===== src/rtl/viterbi_hd_k3_decoder.sv =====
// Hard-decision Viterbi decoder for the rate-1/2, K=3 (7,5 octal) convolutional code.
// Four-state ACS with min-subtract normalization and register-exchange survivors.
module viterbi_hd_k3_decoder #(
  parameter int TB_DEPTH = 8,
  parameter int PM_W     = 4
) (
  input  logic       clk,
  input  logic       reset,
  input  logic [1:0] sym,
  input  logic       sym_valid,
  output logic       dout,
  output logic       dout_valid
);

  localparam int CW = $clog2(TB_DEPTH + 1);

  logic [PM_W-1:0]     pm_reg    [4];
  logic [PM_W-1:0]     pm_next   [4];
  logic [TB_DEPTH-1:0] surv_reg  [4];
  logic [TB_DEPTH-1:0] surv_next [4];
  logic [CW-1:0]       fill_reg;

  logic [PM_W-1:0]     acs       [4];
  logic                sel       [4];
  logic [PM_W-1:0]     pm_min;
  logic [PM_W-1:0]     min01;
  logic [PM_W-1:0]     min23;

  logic [1:0]          best;
  logic                b01;
  logic                b23;
  logic [PM_W-1:0]     v01;
  logic [PM_W-1:0]     v23;

  // Next state gi = {b,p}; predecessors are {p,0} and {p,1}, whose expected
  // symbols are bitwise complements of each other.
  genvar gi;
  generate
    for (gi = 0; gi < 4; gi++) begin : g_acs
      localparam bit BB = ((gi >> 1) & 1) == 1;
      localparam bit PB = (gi & 1) == 1;
      localparam int P  = gi & 1;
      localparam logic [1:0] EXP0 = {BB ^ PB, BB};

      logic [1:0]      d0;
      logic [1:0]      d1;
      logic [1:0]      bm0;
      logic [1:0]      bm1;
      logic [PM_W-1:0] cand0;
      logic [PM_W-1:0] cand1;

      assign d0    = sym ^ EXP0;
      assign d1    = sym ^ ~EXP0;
      assign bm0   = 2'(d0[1]) + 2'(d0[0]);
      assign bm1   = 2'(d1[1]) + 2'(d1[0]);
      assign cand0 = pm_reg[2*P] + PM_W'(bm0);
      assign cand1 = pm_reg[2*P+1] + PM_W'(bm1);

      // Strict compare so a tie keeps the {p,0} predecessor.
      assign sel[gi] = cand1 < cand0;
      assign acs[gi] = sel[gi] ? cand1 : cand0;
      assign surv_next[gi] = sel[gi] ? {surv_reg[2*P+1][TB_DEPTH-2:0], BB}
                                     : {surv_reg[2*P][TB_DEPTH-2:0], BB};
      assign pm_next[gi] = acs[gi] - pm_min;
    end
  endgenerate

  always_comb begin
    min01  = (acs[1] < acs[0]) ? acs[1] : acs[0];
    min23  = (acs[3] < acs[2]) ? acs[3] : acs[2];
    pm_min = (min23 < min01) ? min23 : min01;
  end

  // Best state from the pre-edge metrics; lower index wins ties.
  always_comb begin
    b01  = pm_reg[1] < pm_reg[0];
    v01  = b01 ? pm_reg[1] : pm_reg[0];
    b23  = pm_reg[3] < pm_reg[2];
    v23  = b23 ? pm_reg[3] : pm_reg[2];
    best = (v23 < v01) ? {1'b1, b23} : {1'b0, b01};
  end

  always_ff @(posedge clk or posedge reset) begin
    if (reset) begin
      pm_reg[0]  <= '0;
      pm_reg[1]  <= PM_W'(4);
      pm_reg[2]  <= PM_W'(4);
      pm_reg[3]  <= PM_W'(4);
      for (int i = 0; i < 4; i++) begin
        surv_reg[i] <= '0;
      end
      fill_reg   <= '0;
      dout       <= 1'b0;
      dout_valid <= 1'b0;
    end else begin
      dout_valid <= 1'b0;
      if (sym_valid) begin
        for (int i = 0; i < 4; i++) begin
          pm_reg[i]   <= pm_next[i];
          surv_reg[i] <= surv_next[i];
        end
        if (fill_reg == CW'(TB_DEPTH)) begin
          dout       <= surv_reg[best][TB_DEPTH-1];
          dout_valid <= 1'b1;
        end else begin
          fill_reg <= fill_reg + CW'(1);
        end
      end
    end
  end

endmodule


===== config.mk =====
export PLATFORM = ihp-sg13g2
export DESIGN_NAME = viterbi_hd_k3_decoder
export DESIGN_NICKNAME = d
export VERILOG_FILES = /design/src/rtl/viterbi_hd_k3_decoder.sv
export SDC_FILE = /design/constraint.sdc
export NUM_CORES = 1
export LEC_CHECK = 0
export BUFFER_PORTS_ARGS = -buffer_cell sg13g2_buf_4
export CAP_MARGIN = 10
export CORE_UTILIZATION = 25
export CTS_BUF_LIST = sg13g2_buf_2 sg13g2_buf_4 sg13g2_buf_8
export DETAILED_ROUTE_END_ITERATION = 6
export SKIP_LAST_GASP = 1
export SYNTH_ARGS = -nofsm -noshare
export SYNTH_HDL_FRONTEND = slang
export SYNTH_SLANG_ARGS = --single-unit
export TNS_END_PERCENT = 30

===== constraint.sdc =====
create_clock -name clk -period 4.59 [get_ports clk]
set_clock_uncertainty 0.15 [all_clocks]
set_input_delay 0.918 -clock clk [delete_from_list [all_inputs] [get_ports clk]]
set_output_delay 0.918 -clock clk [all_outputs]
set_load 0.01 [all_outputs]

==> impl_summary.md, run 1 <==
Setup path
For the worst setup path, the data required time is 4.49 ns. The critical-path cell with the highest stage delay is xor2_1. STA classifies the critical path startpoint as an input port. The critical path data arrival time is 4.14 ns. The signal on the critical path passes through buf_4 > buf_1 > xor2_1 > nor4_1 > a221oi_1 > nand4_1 > nand4_1 > a21oi_2 > or4_1 > a22oi_1 > a221oi_1 > nor4_1 > o21ai_1 > a22oi_1 > mux2_2 > buf_1 > o21ai_1 > a21oi_2 > xnor2_1 > a21oi_1.

The worst setup path is of the input port to register kind. Along the worst path, the maximum fanout reaches 8. The startpoint identified for the worst register-to-register timing path is pm_reg[1]. The most critical setup path has its startpoint at sym[1].

The depth of the worst register-to-register path is 19. The worst setup path is captured at a register. The peak per-stage delay on the critical path is 0.32 ns.

Floorplanning
The count of standard-cell rows is 46. The die covers 0.0455 mm². The tapcell count is 0.

The number of placed I/O pins is 7. The die is 213 µm tall. The die is 213 µm wide.

The initial standard-cell utilization of the core is 25.7%. The core footprint is 0.0310 mm².

Cells and area
The number of antenna diodes in the final layout is 0. The fraction of final layout cells with drive strength greater than 1 is 4.72%. The register with the most flip-flops in the layout has 26 of them.

The non-filler instance count after layout is 593. The number of filler instances in the final layout is 2113. The final design area excluding fillers is 0.00809 mm².

The multi-input logic area is 0.00498 mm². The flip-flop and latch area is 0.00235 mm². The number of nets in the layout is 600. The post-synthesis to final-layout area growth is 1.71%.

Clock tree
The root buffer cell chosen for the clock tree is buf_8. The clock tree synthesis step divided the H-tree into 3 levels. The number of CTS-inserted buffers is 9.

For the worst-skew pair, the clock arrives at the later sink with an insertion delay of 0.18 ns. The clock net in this run drives a total of 48 sinks. The CTS tree is built. No sink is reached through more buffers than the 2 on the longest clock path. After clock tree synthesis, the clock-pin slew on the worst setup and hold paths is 0.03 ns.

Synth
The dominant cell by count in the synthesized netlist is nor2_1. The count of unique library cells instantiated by Yosys is 36. Counting instances in the post-synthesis netlist gives the leading cell types as 60 x nor2_1, 50 x o21ai_1, 48 x dfrbpq_1. Of all cell types, the one taking the most synthesized area is dfrbpq_1. For this run, the leading register cell type out of synthesis is dfrbpq_1. The share of synthesized area spent on multiplexers is 11.2%.

In the synthesized netlist, the number of instances is 581. The mapped netlist covers 0.00795 mm². Summing the areas of all xor and xnor instances in the mapped netlist gives 9.13% of the synthesized area. The top cell type's share of synthesized area is 29.6%. For this run, the number of Yosys warnings is 1.

Each instance of the synthesized netlist takes up on average 13.7 µm². Ranked by total cell area, the synthesized netlist is headed by dfrbpq_1 30%, mux2_1 11%, xnor2_1 8.6%, o21ai_1 5.7%, nor2_1 5.5%. Summing the areas of all compound-gate instances in the mapped netlist gives 18.4% of the synthesized area. The simple logic cell fraction of the synthesized area is 23.8%. The sequential-to-total area share from yosys stat is 29.6%. After synthesis the netlist holds a flip-flop and latch count of 48.

By area, the combinational part of the netlist is dominated by simple AND/OR/NAND/NOR gates. Counting every net in the synthesized netlist gives 586.

Worst hold path
The path class of the tightest hold or removal check is register to register. Counting instances, the worst hold path has a depth of 1. The startpoint identified for the worst hold timing path is fill_reg[3].

Timing
The max-fanout violation count is 0. The post-route minimum period is 4.25 ns. Of the available clock period, the critical path in the final layout requires 92.5%.

The top achievable clock speed is 236 MHz. Setup repair after global routing left no endpoint under its margin. Setup violations remaining at the end of the flow were counted as 0. The actual slew at the worst max-slew pin is 0.436 ns. The max-slew violation total from the final report is 0.

The worst slew margin relative to its limit is 82.6%. The final total negative setup slack is 0 ns. The number of hold violations in the final report is 0.

Route
Summing over every cut layer, the via total after detailed routing is 4092. The number of vias per cell after detailed routing is 6.90. The number of remaining DRC errors is 0. The post-detailed-route wirelength per cell is 25.3 µm. The first detailed-routing pass ran for 4 iterations. The number of nets with antenna violations after detailed routing is 0. In this run, the number of DRC markers left after iteration 0 of detailed routing was 287. The routed design has 15000 µm of wire.

Place
The cell total after placement is 583. In this run the tool buffered the top-level ports with 6 buffer cells. The HPWL after detailed placement is 11800 µm.

The placed cell area is 0.00786 mm². The final estimated routing congestion in global placement is 0.473.

Global routing
The first global-routing pass estimated 24400 µm of wire. The number of global-route vias before repair came to 4053. The overall overflow remaining after global route is 0. The total global routing track utilization is 4.51%. The number of antenna violations at the first check in global routing was 0. The largest net degree at the start of global routing is 9.

Outcome
The run finished with clean final reports.

Flow run
Max-cap violations in this run came to 0.
==> worst max-delay path: cells and delay by family <==
kind / cells / cell delay (ns)
AO/OA/AOI/OAI: 9 / 1.15
XOR/XNOR: 2 / 0.43
buffers and inverters: 3 / 0.40
multiplexers: 1 / 0.28
AND/OR/NAND/NOR: 5 / 0.96
==> what timing repair did <==
item	4_1_cts	5_1_grt
hold endpoints to repair	0	0
endpoints found under the setup margin	0	2
setup buffers	0	1
gates resized for setup	0	1
hold buffers	0	0
==> cell type report <==
| type | count | share of cell area, % |
|---|---|---|
| clock buffers | 9 | 2.62 |
| inverters | 33 | 2.22 |
| multi-input cells | 458 | 61.5 |
| flip-flops and latches | 48 | 29.1 |
| repair buffers | 45 | 4.58 |
==> per-stage QoR <==
step	utilization [%]	hold slack (ns)	setup slack [ns]
global placement	25.4	0.122	0.280
detailed placement	25.4	0.132	0.176
global route	26.1	0.165	0.0538
CTS	26.1	0.139	0.317
floorplan	-	0.110	0.868
finish	26.1	0.132	0.344
==> placed cells by master, fill, tap and decap left out, types with 12 or more instances in the layout <==
cell type	netlist	routed
o21ai_1	50	50
nand3_1	23	23
a21oi_1	47	47
buf_1	21	39
dfrbpq_1	48	48
nor3_1	15	14
a221oi_1	13	13
mux2_1	47	47
inv_1	33	33
nand2_1	44	44
xnor2_1	47	47
nand2b_1	12	12
a22oi_1	20	20
and2_1	17	17
nor2_1	60	60
==> worst paths after layout <==
| kind | to | slack, ns |
|---|---|---|
| setup / recovery | pm_reg[14] | 0.34 |
| hold / removal | fill_reg[3] | 0.13 |
| setup reg to reg | pm_reg[14] | 0.92 |
| hold reg to reg | fill_reg[3] | 0.13 |
| max in group asynchronous | pm_reg[6] | 2.48 |
| min in group asynchronous | surv_reg[18] | 0.89 |
==> cells by family after synthesis <==
group / Yosys count
xor gates and xnor gates: 50
and+or+nand+nor: 216
AOI/OAI and AO/OA: 143
buffers and inverters: 75
muxes: 49
DFF: 48
==> per-layer routing <==
| layer | routed length (µm) | GRT usage [%] | vias up |
|---|---|---|---|
| Metal3 | 6500 | 7.10 | 109 |
| Metal2 | 7790 | 11.3 | 1904 |
| Metal1 | - | - | 2079 |
| Metal5 | 0 | 0 | - |
| Metal4 | 737 | 0.0872 | 0 |
Power of run 1 is not shown: default switching activity piles up to over one toggle a cycle in this logic, so the estimate is an artifact.
==> run 2: changes to the inputs <==
--- a/config.mk
+++ b/config.mk
@@ -10,8 +10,9 @@
 export CORE_UTILIZATION = 25
 export CTS_BUF_LIST = sg13g2_buf_2 sg13g2_buf_4 sg13g2_buf_8
 export DETAILED_ROUTE_END_ITERATION = 6
+export RECOVER_POWER = 50
 export SKIP_LAST_GASP = 1
 export SYNTH_ARGS = -nofsm -noshare
 export SYNTH_HDL_FRONTEND = slang
 export SYNTH_SLANG_ARGS = --single-unit
-export TNS_END_PERCENT = 30
+export TNS_END_PERCENT = 50
==> impl_summary.md, run 2 (synthesis results as in run 1) <==
Worst hold path
The worst min-delay path class is register to register (unchanged).

Cells and area
The most common cell after layout, fill and taps aside is nor2_1 (unchanged). The number of filler instances in the final layout was 2115 (was 2113). The number of diodes added for antenna fixing is 0 (unchanged). The number of nets in the layout was 600 (unchanged). Most used cells in the layout excluding fill and tap cells: 60 x nor2_1, 50 x o21ai_1, 48 x dfrbpq_1 (unchanged). The flip-flop count of the largest register after layout is 26 (unchanged).

The fraction of final layout cells with drive strength greater than 1 is 4.05% (was 4.72%). The post-synthesis to final-layout area growth is 1.44% (was 1.71%).

Route
The post-detailed-route wirelength per cell was 25.3 µm (about the same). The number of design-rule violations left by the first detailed-router iteration is 289 (was 287). The routed wire length is 15000 µm (about the same). The number of vias per cell after detailed routing is 6.92 (was 6.90). The routed via count was 4106 (was 4092).

The detailed-router iteration count before antenna repair is 4 (unchanged). The number of nets with antenna violations after detailed routing is 0 (unchanged). The number of remaining DRC errors was 0 (unchanged).

Floorplanning
The initial standard-cell utilization of the core came to 25.7% (unchanged). The core footprint is 0.0310 mm² (unchanged). The tapcell count is 0 (unchanged). The height of the die came to 213 µm (unchanged).

The count of standard-cell rows was 46 (unchanged). The number of placed I/O pins is 7 (unchanged). The die width is 213 µm (unchanged). The die area is 0.0455 mm² (unchanged).

Timing
Unrepaired setup endpoints after global routing: false (unchanged). The max-fanout violation count is 0 (unchanged). The worst slew margin relative to its limit is 82.6% (unchanged). The number of hold violations in the final report is 0 (unchanged). The number of setup violations in the final report is 0 (unchanged).

The final worst-path cycle share came to 92.8% (was 92.5%). The max-slew violation total from the final report came to 0 (unchanged). The actual slew at the worst max-slew pin is 0.436 ns (about the same). The post-route minimum period is 4.26 ns (was 4.25 ns). The final total negative setup slack was 0 ns (unchanged). The top achievable clock speed was 235 MHz (was 236 MHz).

Clock tree
The clock-pin slew of the registers on the worst-case setup and hold paths came to 0.03 ns (about the same). The CTS tree is built (unchanged). The number of hold buffers added after CTS is 0 (unchanged).

The total number of clock tree sinks was 48 (unchanged). The root buffer cell is buf_8 (unchanged). The number of CTS-inserted buffers is 9 (unchanged). The source-to-sink clock delay at the later pin of the worst-skew pair is 0.18 ns (about the same). The number of H-tree branching levels is 3 (unchanged).

The number of buffers between clock root and the deepest sink is 2 (unchanged).

Setup path
The element type at the critical path start is an input port (unchanged). The critical path data arrival time is 4.16 ns (was 4.14 ns). The worst setup path category was input port to register (unchanged).

The data required time at the worst endpoint is 4.49 ns (about the same). The endpoint class of the critical path is a register (unchanged). The largest fanout of any net on the critical path is 8 (unchanged).

Place
The final estimated routing congestion in global placement is 0.473 (unchanged). The count of input and output buffers is 6 (unchanged). The detailed placement HPWL is 11800 µm (unchanged).

Global routing
The number of antenna violations at the first check in global routing is 0 (unchanged). The number of global-route vias before repair is 4053 (unchanged). The total global routing track utilization is 4.51% (unchanged). The largest net degree at the start of global routing is 9 (unchanged).

The first-pass GRT wire length came to 24400 µm (unchanged). The overall overflow remaining after global route is 0 (unchanged).

Outcome
Run status: complete, no violations (unchanged).

Flow run
The max-cap violation count was 0 (unchanged).
-- run 2: changes by cell type in the layout (fill, tap and decap cells not counted), sizes merged --
cell and delta:
dlygate4sd2 +1, buf -1
-- run 2: what timing repair did --
action | 4_1_cts | 5_1_grt
gates resized for setup | 0 | 1
setup endpoints to repair | 0 | 2
setup buffers | 0 | 1
-- run 2: worst paths after layout --
path	endpoint	depth (start not counted)	startpoint	slack (ns)
setup / recovery	pm_reg[14]	20	sym[1]	0.33
max in group asynchronous	pm_reg[6]	6	reset	2.35
hold / removal	fill_reg[3]	1	fill_reg[3]	0.13
setup reg to reg	pm_reg[14]	19	pm_reg[1]	0.91
hold reg to reg	fill_reg[3]	1	fill_reg[3]	0.13
min in group asynchronous	surv_reg[18]	2	reset	1.03
-- run 2: final cells by class --
type | count | area, µm² | share of cell area (%)
multi-input combinational | 458 | 4980 | 61.7
sequential | 48 | 2350 | 29.1
timing repair buffer | 45 | 348 | 4.32
clock buffer | 9 | 212 | 2.63
inverter | 33 | 180 | 2.23
-- run 2: stage by stage --
stage / instances / cell area, µm² / hold slack, ns / utilization, % / worst slack (ns)
after global placement: 583 / 7860 / 0.122 / 25.4 / 0.280
after global routing: 593 / 8070 / 0.165 / 26.1 / 0.0538
after detailed placement: 583 / 7860 / 0.132 / 25.4 / 0.176
after CTS: 592 / 8070 / 0.139 / 26.1 / 0.317
final: 593 / 8070 / 0.132 / 26.1 / 0.328
after floorplan: 581 / 7950 / 0.110 / - / 0.868
-- run 2: per-layer routing --
layer | up-vias | wire, µm | global-route usage, % | part of all wire, %
Metal2 | 1914 | 7820 | 11.3 | 52
Metal5 | - | 0 | 0 | 0
Metal3 | 113 | 6490 | 7.10 | 43
Metal1 | 2079 | - | - | -
Metal4 | 0 | 696 | 0.0872 | 4.6
-- run 2: critical path: stages --
cell and delay, ns:
buf_4 0.08, buf_1 0.17, xor2_1 0.33, nor4_1 0.12
a221oi_1 0.16, nand4_1 0.19, nand4_1 0.17, a21oi_2 0.11
or4_1 0.24, a22oi_1 0.13, a221oi_1 0.14, nor4_1 0.25
o21ai_1 0.10, a22oi_1 0.15, mux2_2 0.28, buf_1 0.15
o21ai_1 0.17, a21oi_2 0.10, xnor2_1 0.11, a21oi_1 0.09
Power of run 2 is left out for the same reason.
